===== config.mk =====
export PLATFORM = asap7
export DESIGN_NAME = dmem_bus_if
export DESIGN_NICKNAME = d
export VERILOG_FILES = /design/src/rtl/dmem_bus_if.sv
export SDC_FILE = /design/constraint.sdc
export NUM_CORES = 1
export LEC_CHECK = 0
export BUFFER_PORTS_ARGS = -buffer_cell BUFx2_ASAP7_75t_R
export CAP_MARGIN = 5
export CORE_MARGIN = 0.75
export CORE_UTILIZATION = 54
export CORNER = TC
export DETAILED_ROUTE_END_ITERATION = 8
export GPL_TIMING_DRIVEN = 0
export PLACE_DENSITY = 0.95
export SETUP_SLACK_MARGIN = 5.0
export SLEW_MARGIN = 30
export SYNTH_ARGS = -nofsm -noshare
export SYNTH_HDL_FRONTEND = slang
export SYNTH_SLANG_ARGS = --single-unit

===== constraint.sdc =====
# times in ps, capacitances in fF
create_clock -name clk -period 508 [get_ports clk]
set_input_delay 25.4 -clock clk [delete_from_list [all_inputs] [get_ports clk]]
set_output_delay 25.4 -clock clk [all_outputs]
set_load 1 [all_outputs]

===== src/rtl/dmem_bus_if.sv =====
// Data-memory bus interface between the CPU mem stage and an external
// valid/ready data bus. It turns a single-cycle load/store into a bus
// transaction and stalls the pipeline until the access completes. It also
// flags misaligned word requests and aborts accesses that time out.
module dmem_bus_if #(
  parameter int                ADDR_W   = 32,
  parameter int                DATA_W   = 32,
  parameter int                TIMEOUT  = 255,
  parameter logic [DATA_W-1:0] ERR_DATA = 32'hDEADBEEF
) (
  input  logic              clk,
  input  logic              rst,
  input  logic              req_valid,
  input  logic              req_write,
  input  logic [ADDR_W-1:0] req_addr,
  input  logic [DATA_W-1:0] req_wdata,
  output logic              stall,
  output logic [DATA_W-1:0] rdata,
  output logic              rdata_valid,
  output logic              addr_err,
  output logic              bus_err,
  output logic              bus_valid,
  output logic              bus_write,
  output logic [ADDR_W-1:0] bus_addr,
  output logic [DATA_W-1:0] bus_wdata,
  input  logic              bus_ready,
  input  logic              bus_rvalid,
  input  logic [DATA_W-1:0] bus_rdata
);

  typedef enum logic [1:0] {
    IDLE   = 2'd0,
    REQ    = 2'd1,
    WAIT_R = 2'd2,
    DONE   = 2'd3
  } state_t;

  localparam logic [7:0] TIMEOUT_C = 8'(TIMEOUT);

  state_t     state;
  state_t     state_n;
  logic [7:0] cnt;
  logic       aligned;
  logic       timed_out;
  logic       accept;
  logic       capture;
  logic       abort;

  assign aligned     = (req_addr[1:0] == 2'b00);
  assign timed_out   = (cnt == TIMEOUT_C);
  assign bus_valid   = (state == REQ);
  assign rdata_valid = (state == DONE) && !bus_write;

  // Next-state decode plus the pipeline stall and the datapath strobes.
  // Completion is tested before the timeout so that an access finishing
  // on the very cycle the counter reaches its limit is not flagged.
  always_comb begin
    state_n = state;
    stall   = 1'b0;
    accept  = 1'b0;
    capture = 1'b0;
    abort   = 1'b0;
    case (state)
      IDLE: begin
        if (req_valid && aligned) begin
          stall   = 1'b1;
          accept  = 1'b1;
          state_n = REQ;
        end
      end
      REQ: begin
        stall = 1'b1;
        if (bus_ready && bus_write) begin
          state_n = DONE;
        end else if (bus_ready && bus_rvalid) begin
          capture = 1'b1;
          state_n = DONE;
        end else if (timed_out) begin
          abort   = 1'b1;
          state_n = DONE;
        end else if (bus_ready) begin
          state_n = WAIT_R;
        end
      end
      WAIT_R: begin
        stall = 1'b1;
        if (bus_rvalid) begin
          capture = 1'b1;
          state_n = DONE;
        end else if (timed_out) begin
          abort   = 1'b1;
          state_n = DONE;
        end
      end
      DONE: begin
        state_n = IDLE;
      end
      default: begin
        state_n = IDLE;
      end
    endcase
  end

  // State register and the cycle counter that bounds REQ plus WAIT_R.
  always_ff @(posedge clk) begin
    if (!rst) begin
      state <= IDLE;
      cnt   <= 8'd0;
    end else begin
      state <= state_n;
      if (accept) begin
        cnt <= 8'd0;
      end else if (state == REQ || state == WAIT_R) begin
        cnt <= cnt + 8'd1;
      end
    end
  end

  // Latched bus request, load result and the one-cycle error pulses.
  always_ff @(posedge clk) begin
    if (!rst) begin
      bus_addr  <= '0;
      bus_wdata <= '0;
      bus_write <= 1'b0;
      rdata     <= '0;
      addr_err  <= 1'b0;
      bus_err   <= 1'b0;
    end else begin
      addr_err <= (state == IDLE) && req_valid && !aligned;
      bus_err  <= abort;
      if (accept) begin
        bus_addr  <= req_addr;
        bus_wdata <= req_wdata;
        bus_write <= req_write;
      end
      if (capture) begin
        rdata <= bus_rdata;
      end else if (abort && !bus_write) begin
        rdata <= ERR_DATA;
      end
    end
  end

endmodule


==> results of run 1 <==
state kept, by name, summed over array words and instances (netlist names):
register	cells
bus_write	1
cnt	8
bus_wdata	32
rdata	32
addr_err	1
state	2
bus_err	1
bus_addr	32
power by group:
group          internal, uW  switching (uW)
Clock                  76.3            81.4
Sequential              313            11.8
Combinational           132             117
Total                   520             210
routing by layer:
| metal | vias up | track usage | part of all wire |
|---|---|---|---|
| M1 | 2307 | - | - |
| M7 | - | 0 | 0 |
| M5 | 0 | 0.0591 | 0.072 |
| M2 | 3055 | 0.263 | 0.32 |
| M3 | 474 | 0.294 | 0.51 |
| M6 | 0 | 0 | 0 |
| M4 | 150 | 0.0342 | 0.10 |
cells by family (layout without fill, tap and decap cells):
group	Yosys count	count (layout)	share of synthesized area
compound gates	196	196	0.314
buf+inv	144	470	0.119
flops	109	109	0.495
simple gates	42	42	0.0599
xor+xnor	5	5	0.0127
worst max path at each step:
stage / endpoint / start / slack, ps
2_1_floorplan: cnt[7] / state[1] / 218
3_3_place_gp: cnt[7] / state[0] / 211
3_5_place_dp: cnt[7] / state[1] / 206
4_1_cts: cnt[7] / state[1] / 207
5_1_grt: cnt[7] / state[0] / 199
6_report: cnt[7] / state[1] / 205
cell type report:
type	instances	area, um2
sequential	109	31.8
fill	458	25.9
multi-input combinational	243	24.8
timing repair buffer	310	22.6
inverter	103	4.51
buffer	41	3.13
tap	80	2.33
clock buffer	15	2.03
clock inverter	1	0.0729
timing repair:
item	4_1_cts	5_1_grt
setup buffers	0	0
endpoints found under the hold margin	96	3
resized for setup	0	0
hold buffers	105	3
worst reg2reg max path, stage delays in order (launching register included):
cell and delay [ps]:
DFFHQNx1 56, BUFx4f 28, XNOR2x1 33, OR5x1 64, OR4x1 49, XOR2x2 38
AND3x2 27
cells in the mapped netlist, drive strengths merged:
master,count,area share
INV,103,0.070
OR2,1,0.0014
AO32,8,0.015
OR5,1,0.0018
OR3,4,0.0054
OR4,3,0.0048
BUF,41,0.049
AO21,67,0.091
XOR2,4,0.010
NAND2,5,0.0068
AND2,2,0.0027
AND4,6,0.0095
OA21,51,0.081
AND3,17,0.023
OA211,65,0.12
NOR2,3,0.0041
DFFHQN,109,0.49
XNOR2,1,0.0027
OAI21,5,0.0091
metrics by stage:
step | util | hold slack (ps)
2_1_floorplan | - | 35.8
3_3_place_gp | 0.694 | 52.5
3_5_place_dp | 0.694 | 52.8
4_1_cts | 0.777 | 3.08
5_1_grt | 0.779 | 0.136
6_report | 0.779 | 2.41
==> key figures, run 1 <==
Status
  • Status: complete, no violations

Global routing
  • Total Routing Usage GR: 0.134
  • Global-route wire length before repair: about 2700 um
  • Vias in the first global route: roughly 6k
  • Largest net degree at the start of global routing: 17
  • Congestion Overflow GR: 0

Power and ir drop
  • VDD IR max: between 0.004 and 0.005 V
  • Leakage: 0.0885 uW
  • Pwr/cell area: between 8000 and 9000 nW/um2
  • Design Power: about 730 uW

Routing
  • M3 routed WL: 867 um
  • DRC viols: 0
  • WL M2: 548 um
  • 1st-pass router iterations: 4
  • DR iter-0 viols: 94
  • Post-Route WL: ~1700 um
  • Via-to-Cell Ratio: ~6.6
  • Wirelength per Cell: ~1.9 um
  • M4 routed WL: 175 um
  • Post-detailed-route count of antenna-violating nets: 0
  • Via count: around 6.0k

Placed design
  • Inst Count DP: around 800
  • Dpl cell area: about 81 um2
  • RePlAce Congestion: 0.571
  • Place WS: a little over 200 ps
  • Dpl hpwl: 1160 um
  • IO Port Bufs: 202

Timing
  • Post-route minimum period: approximately 300 ps
  • Worst-case clock skew: ~5 ps
  • Normalized max-slew margin: 0.765
  • Final Hold Fails: 0
  • Final cycle utilization of the critical path: 0.596
  • Setup slack after layout: around 200 ps
  • Worst-Margin Slew: 75.1 ps
  • Setup violations, final: 0
  • Sum Neg Setup Slack: 0 ps
  • FMAX: between 3000 and 4000 MHz
  • RSZ-0062 raised after global routing: false
  • Slew Limit Fails: 0

Clock network
  • CTS HTree Levels: 3
  • CTS tree: done
  • Cts bufs inserted: 9
  • Clock Path Buffers: 2
  • Worst-skew pair later-pin latency: roughly 66 ps
  • Worst-path clk slew: about 33 ps
  • Clock sink count: roughly 110
  • Root buffer cell: BUFx4

Logic synthesis
  • Avg Inst Size Synth: between 0.1 and 0.15 um2
  • Yosys warnings: 1
  • Cells after Synth: about 500
  • Syn Nets: approximately 600
  • Seq cells post-synth: roughly 110
  • Sequential fraction of the synthesis area: 0.495
  • Synth cell types: 23
  • Mapped Area: between 60 and 70 um2

Critical path
  • Top Family by Delay on Critical Path: simple AND/OR/NAND/NOR gates
  • CP max stage cell: OR5x1
  • Reg2reg path depth: 6
  • Critical Path RT: approximately 570 ps
  • CP Launch Type: flop
  • Worst Path Arrival: 360 ps
  • Reg2reg start: state[1]
  • Stages on worst setup path: 6
  • Crit Path Class: flop to flop
  • CP Buf/Inv Count: 1
  • Reg2reg end: cnt[7]
  • Critical Path Sink Type: flop
  • R2r setup slk: about 210 ps
  • CP cell instances: BUFx4f -> XNOR2x1 -> OR5x1 -> OR4x1 -> XOR2x2 -> AND3x2
  • CP max stage delay: 64 ps
  • Worst-path fanout max: 8

Floorplan
  • Die width: 12.4 um
  • Core area: approximately 120 um2
  • I/O pin count: between 200 and 250
  • Die ar.: 154 um2
  • Initial Util: 0.548
  • Die Y: 12.4 um
  • Rows: 40

Cells and area
  • P&R area growth vs syn: 42.1%
  • Final non-filler cell total: ~900
  • Most frequent cells in the layout: BUFx2 (349), DFFHQNx1 (109), INVx1 (103)
  • Share of cells above drive strength 1: 0.597
  • Commonest non-fill, non-tap cell in the layout: BUFx2
  • Final instance area: slightly above 90 um2
  • Antenna Cells: 0
  • Final Net Count: approximately 900

Worst hold path
  • HP Class: input port to flop
  • Hold endpoint: bus_wdata[30]
  • Critical hold path startpoint: req_wdata[30]
  • WHS Path Cells: 3

Flow run
  • Maxcap violations: 0
(Power assumes the default switching activity.)
==> run 2: changes to the inputs <==
CORE_UTILIZATION = 50   (was 54)
PLACE_DENSITY = 0.9   (was 0.95)
clock period = 280 ps   (was 508 ps; I/O delays follow)
==> run 2 against run 1 <==
Net effect: critical path depth unchanged; non-clock buffer count up 100; worst setup slack worse by 200 ps; via count up 13%; clock power up 78%; wire length up 22%; register-to-register slack worse by 200 ps; sequential power up 82%; fmax up 8.9%; final cell count up 11%; critical path type unchanged; highest routed layer is now M7.
==> key figures, run 2 (same netlist as run 1, synthesis figures left out) <==
Status
  • Status: complete, no violations

Routing
  • M3 routed WL: 1100 um (+27%)
  • Post-Route WL: 2100 um (+22%)
  • DRC viols: 0 (unchanged)
  • M4 routed WL: 237 um (+35%)
  • Post-detailed-route count of antenna-violating nets: 0 (unchanged)
  • DR iter-0 viols: 143 (+52%)
  • Via-to-Cell Ratio: 6.75 (+1.7%)
  • Via count: 6,775 (+13%)
  • WL M2: 630 um (+15%)
  • Top Metal Used: M7
  • Wirelength per Cell: 2.09 um (+9.9%)
  • 1st-pass router iterations: 4 (unchanged)

Cells and area
  • Share of cells above drive strength 1: 0.642 (+0.0448)
  • Antenna Cells: 0 (unchanged)
  • Utilization after layout: 0.790 (+0.0111)
  • Multi-input gate area: 24.8 um2 (about the same)
  • Final Net Count: 1,019 (+11%)
  • P&R area growth vs syn: 53.6%
  • Final non-filler cell total: 1,004 (+11%)
  • # fillers: 479 (+4.6%)
  • Most frequent cells in the layout: BUFx2 (443), DFFHQNx1 (109), INVx1 (103)
  • Biggest regs: bus_addr: 32 flops, bus_wdata: 32 flops, rdata: 32 flops
  • FF+latch area: 31.8 um2 (unchanged)
  • Commonest non-fill, non-tap cell in the layout: BUFx2

Placed design
  • RePlAce Congestion: 0.568 (-0.53%)
  • Dpl hpwl: 1200 um (+3.5%)
  • Inst Count DP: 780 (+0.26%)
  • IO Port Bufs: 202 (unchanged)

Clock network
  • Clock sink count: 109 (unchanged)
  • CTS tree: done
  • Worst-skew pair later-pin latency: 68 ps (+2 ps)
  • Root buffer cell: BUFx4
  • Worst-path clk slew: 31 ps (-2 ps)
  • Clock Path Buffers: 2 (unchanged)
  • CTS HTree Levels: 3 (unchanged)
  • Cts bufs inserted: 9 (unchanged)

Timing
  • Setup violations, final: 0 (unchanged)
  • Normalized max-slew margin: 0.755 (-0.0102)
  • Post-route minimum period: 278 ps (-24.7 ps)
  • Slew Limit Fails: 0 (unchanged)
  • Final Hold Fails: 0 (unchanged)
  • Sum Neg Setup Slack: 0 ps (unchanged)
  • Worst-Margin Slew: 78.3 ps (+3.28 ps)
  • Final cycle utilization of the critical path: 0.992 (+0.397)
  • RSZ-0062 raised after global routing: true
  • Worst-case clock skew: 5.52 ps (+0.515 ps)
  • FMAX: 3600 MHz (+8.9%)
  • Min Hold Slack: 2.55 ps (+0.143 ps)

Floorplan
  • I/O pin count: 204 (unchanged)
  • Die width: 12.8 um (+3.4%)
  • Rows: 41 (+2.5%)
  • Core area: 125 um2 (+6.6%)
  • Die Y: 12.8 um (+3.4%)
  • Die ar.: 165 um2 (+7.0%)
  • Initial Util: 0.514 (-0.0338)

Power and ir drop
  • Leakage: 0.0960 uW (+8.5%)
  • VDD IR max: 0.00976 V (+100%)
  • Design Power: 1380 uW (+88%)
  • Pwr/cell area: 14,000 nW/um2 (+74%)

Flow run
  • Maxcap violations: 0 (unchanged)

Critical path
  • Critical Path RT: 338 ps (-228 ps)
  • Reg2reg start: state[1]
  • CP Launch Type: flop
  • Critical Path Sink Type: flop
  • Worst-path fanout max: 8 (unchanged)
  • CP cell instances: BUFx6f -> XNOR2x1 -> OR5x1 -> OR4x1 -> XOR2x2 -> AND3x2
  • Reg2reg path depth: 6 (unchanged)
  • R2r setup slk: 2 ps (-203 ps)
  • Reg2reg end: cnt[7]
  • Crit Path Class: flop to flop
  • CP max stage cell: DFFHQNx1
  • CP max stage delay: 58 ps (-6 ps)
  • Worst Path Arrival: 335 ps (-24 ps)

Worst hold path
  • Critical hold path startpoint: bus_rvalid
  • Hold endpoint: bus_err
  • WHS Path Cells: 4 (+1)
  • HP Class: input port to flop

Global routing
  • Global-route wire length before repair: 2980 um (+12%)
  • Total Routing Usage GR: 0.143 (+0.00886)
  • Congestion Overflow GR: 0 (unchanged)
  • Largest net degree at the start of global routing: 17 (unchanged)
  • Vias in the first global route: 6,306 (+6.3%)
-- run 2: worst max-delay path: cells and delay by family (launching register included) --
family | cells | cell delay [ps]
simple gates | 3 | 126
buf+inv | 1 | 25
flops | 1 | 58
xor+xnor | 2 | 58
-- run 2: worst max path at each step --
stage	startpoint	endpoint	slack, ps	cells past startpoint
after detailed placement	state[0]	cnt[7]	-12	6
after floorplan	state[0]	cnt[7]	-0.9	6
after global placement	state[0]	cnt[7]	-9	6
after CTS	state[1]	cnt[7]	6	6
final	state[1]	cnt[7]	2	6
after global routing	state[1]	cnt[7]	-3	6
-- run 2: routing by layer --
metal  global-route usage  vias up
M1                      -     2506
M2                  0.270     3465
M3                  0.317      635
M4                 0.0476      165
M5                 0.0582        2
M6                      0        2
M7                      0        -
-- run 2: power breakdown --
part | total [uW] | switching [uW] | internal, uW
Combinational | 506 | 235 | 270
Clock | 282 | 154 | 128
Sequential | 590 | 22.6 | 567
-- run 2: per-stage QoR --
| step | setup WS [ps] | instance area, um2 |
|---|---|---|
| 2_1_floorplan | -0.897 | 64.3 |
| 3_3_place_gp | -8.79 | 81.4 |
| 3_5_place_dp | -11.7 | 81.4 |
| 4_1_cts | 5.97 | 95.6 |
| 5_1_grt | -3.02 | 98.7 |
| 6_report | 2.16 | 98.7 |
-- run 2: cell type report --
type / instances / share of cell area
Tap cell: 82 / 0.0242
Multi-Input combinational cell: 243 / 0.252
Timing Repair Buffer: 410 / 0.304
Sequential cell: 109 / 0.322
Clock buffer: 15 / 0.0192
Inverter: 103 / 0.0457
Buffer: 41 / 0.0321
Clock inverter: 1 / 0.00103
-- run 2: what timing repair did --
action,in CTS,in global routing
pin swaps,4,3
hold endpoints to repair,97,23
hold buffers,162,39
gates resized for setup,1,0
setup buffers,4,3
setup endpoints to repair,22,1
==> run 3: changes to the inputs <==
CORE_ASPECT_RATIO = 0.7   (was unset)
CORE_UTILIZATION = 51   (was 50)
CTS_BUF_LIST = BUFx4_ASAP7_75t_R   (was unset)
PLACE_DENSITY = 0.91   (was 0.9)
==> run 3 against run 2 <==
Net effect: first-iteration DRC count rose by 23%; non-clock buffer count fell by 1; total power fell by 3.3%; critical endpoint unchanged; largest cell class unchanged; highest routed layer is now M5.
==> key figures, run 3 (same netlist as run 1, synthesis figures left out) <==
Status
  • Status: complete, no violations

Worst hold path
  • WHS Path Cells: 4 (unchanged)
  • HP Class: input port to flop

Floorplan
  • Die width: 14.9 um (+16%)
  • Die ar.: 162 um2 (-1.4%)
  • I/O pin count: 204 (unchanged)
  • Initial Util: 0.523 (+0.00835)
  • Die Y: 10.9 um (-15%)
  • Rows: 34 (-17%)
  • Core area: 123 um2 (-1.6%)

Power and ir drop
  • Flop pwr share: 0.442 (+0.014)
  • Internal power: 921 uW (-4.6%)
  • VDD IR max: 0.00518 V (-47%)
  • Leakage: 0.0956 uW (-0.48%)
  • Pwr/cell area: 13,600 nW/um2 (-2.5%)
  • Sw power: 411 uW (about the same)
  • Combinational share of power: 0.382 (+0.015)
  • Clk pwr share: 0.176 (-0.028)
  • Design Power: 1330 uW (-3.3%)
  • Switching share of power: 0.309 (+0.00983)

Critical path
  • Reg2reg path depth: 6 (unchanged)
  • Worst Path Arrival: 334 ps (about the same)
  • Crit Path Class: flop to flop
  • Critical Path Sink Type: flop
  • Worst-path fanout max: 4 (-4)
  • Critical Path RT: 338 ps (about the same)
  • CP Launch Type: flop

Routing
  • Post-detailed-route count of antenna-violating nets: 0 (unchanged)
  • M4 routed WL: 231 um (-2.5%)
  • Via count: 6,729 (-0.68%)
  • Post-Route WL: 2050 um (-2.3%)
  • DRC viols: 0 (unchanged)
  • 1st-pass router iterations: 4 (unchanged)
  • WL M2: 637 um (+1.1%)
  • Via-to-Cell Ratio: 6.80 (+0.83%)
  • M3 routed WL: 1050 um (-4.4%)
  • DR iter-0 viols: 176 (+23%)
  • Wirelength per Cell: 2.07 um (-0.86%)

Timing
  • Final cycle utilization of the critical path: 0.984 (-0.00783)
  • Sum Neg Setup Slack: 0 ps (unchanged)
  • Worst-case clock skew: 4.32 ps (-1.20 ps)
  • Slew Limit Fails: 0 (unchanged)
  • RSZ-0062 raised after global routing: true
  • Normalized max-slew margin: 0.753 (-0.00223)
  • Min Hold Slack: 2.02 ps (-0.535 ps)
  • FMAX: 3630 MHz (+0.79%)
  • Final Hold Fails: 0 (unchanged)
  • Setup violations, final: 0 (unchanged)
  • Post-route minimum period: 276 ps (-2.19 ps)
  • Worst-Margin Slew: 79.1 ps (+0.714 ps)

Cells and area
  • Utilization after layout: 0.796 (+0.00631)
  • Final instance area: 97.9 um2 (-0.81%)
  • Share of cells above drive strength 1: 0.642 (about the same)
  • Commonest non-fill, non-tap cell in the layout: BUFx2
  • P&R area growth vs syn: 52.3%
  • Antenna Cells: 0 (unchanged)
  • Most frequent cells in the layout: BUFx2 (435), DFFHQNx1 (109), INVx1 (103)
  • Biggest regs: bus_addr: 32 flops, bus_wdata: 32 flops, rdata: 32 flops
  • Final Net Count: 1,018 (-0.098%)

Clock network
  • Worst-path clk slew: 31 ps (about the same)
  • CTS HTree Levels: 3 (unchanged)
  • Root buffer cell: BUFx4
  • Clock sink count: 109 (unchanged)
  • Cts bufs inserted: 9 (unchanged)
  • Worst-skew pair later-pin latency: 66 ps (-2 ps)
  • CTS tree: done
  • Clock Path Buffers: 2 (unchanged)

Placed design
  • Dpl cell area: 81.0 um2 (-0.50%)
  • Dpl hpwl: 1220 um (+1.7%)
  • IO Port Bufs: 202 (unchanged)
  • RePlAce Congestion: 0.570 (+0.33%)

Global routing
  • Global-route wire length before repair: 2960 um (-0.74%)
  • Largest net degree at the start of global routing: 18 (+1)
  • Congestion Overflow GR: 0 (unchanged)
  • Vias in the first global route: 6,256 (-0.79%)
  • Total Routing Usage GR: 0.140 (-0.00226)

Flow run
  • Maxcap violations: 0 (unchanged)
-- run 3: repair_timing --
action                     in CTS  in global routing
hold endpoints to repair       97                 23
gates resized for setup         1                  5
setup buffers                   4                  2
hold buffers                  159                 42
setup endpoints to repair      22                 83
pin swaps                       3                  1
-- run 3: layout make-up --
type,count,area [um2]
buffer,41,3.24
clock buffer,11,1.12
inverter,103,4.51
fill,504,25.1
clock inverter,5,0.437
tap,68,1.98
sequential,109,31.8
timing repair buffer,409,30.0
multi-input combinational,243,24.8
-- run 3: worst max-delay path, cell delays in order (launching register included) --
cell      delay, ps
DFFHQNx1         57
BUFx6f           23
XNOR2x1          22
OR5x1            52
OR4x1            49
XOR2x2           36
AND3x2           27
-- run 3: worst paths after layout --
kind                       from          end  slack, ps
setup / recovery       state[0]       cnt[7]          4
hold / removal    bus_rdata[24]    rdata[24]          2
setup reg to reg       state[0]       cnt[7]          4
hold reg to reg     bus_addr[0]  bus_addr[0]         60
-- run 3: per-stage QoR --
step                setup slack, ps  instances
finish                         4.35        989
global route                 0.0188        989
CTS                            7.24        945
detailed placement            -12.8        766
global placement              -7.93        766
floorplan                    -0.897        496
-- run 3: metal layers --
metal	part of all wire	global-route usage
M6	0	0
M3	0.51	0.302
M2	0.31	0.282
M5	0.061	0.0492
M4	0.11	0.0471
M7	0	0
-- run 3: power by group through the flow --
stage / Combinational (uW) / Sequential (uW) / Clock, uW
global route: 527 / 592 / 246
finish: 509 / 589 / 234
floorplan: 298 / 607 / 0
CTS: 475 / 588 / 235
detailed placement: 421 / 610 / 0
global placement: 413 / 609 / 0
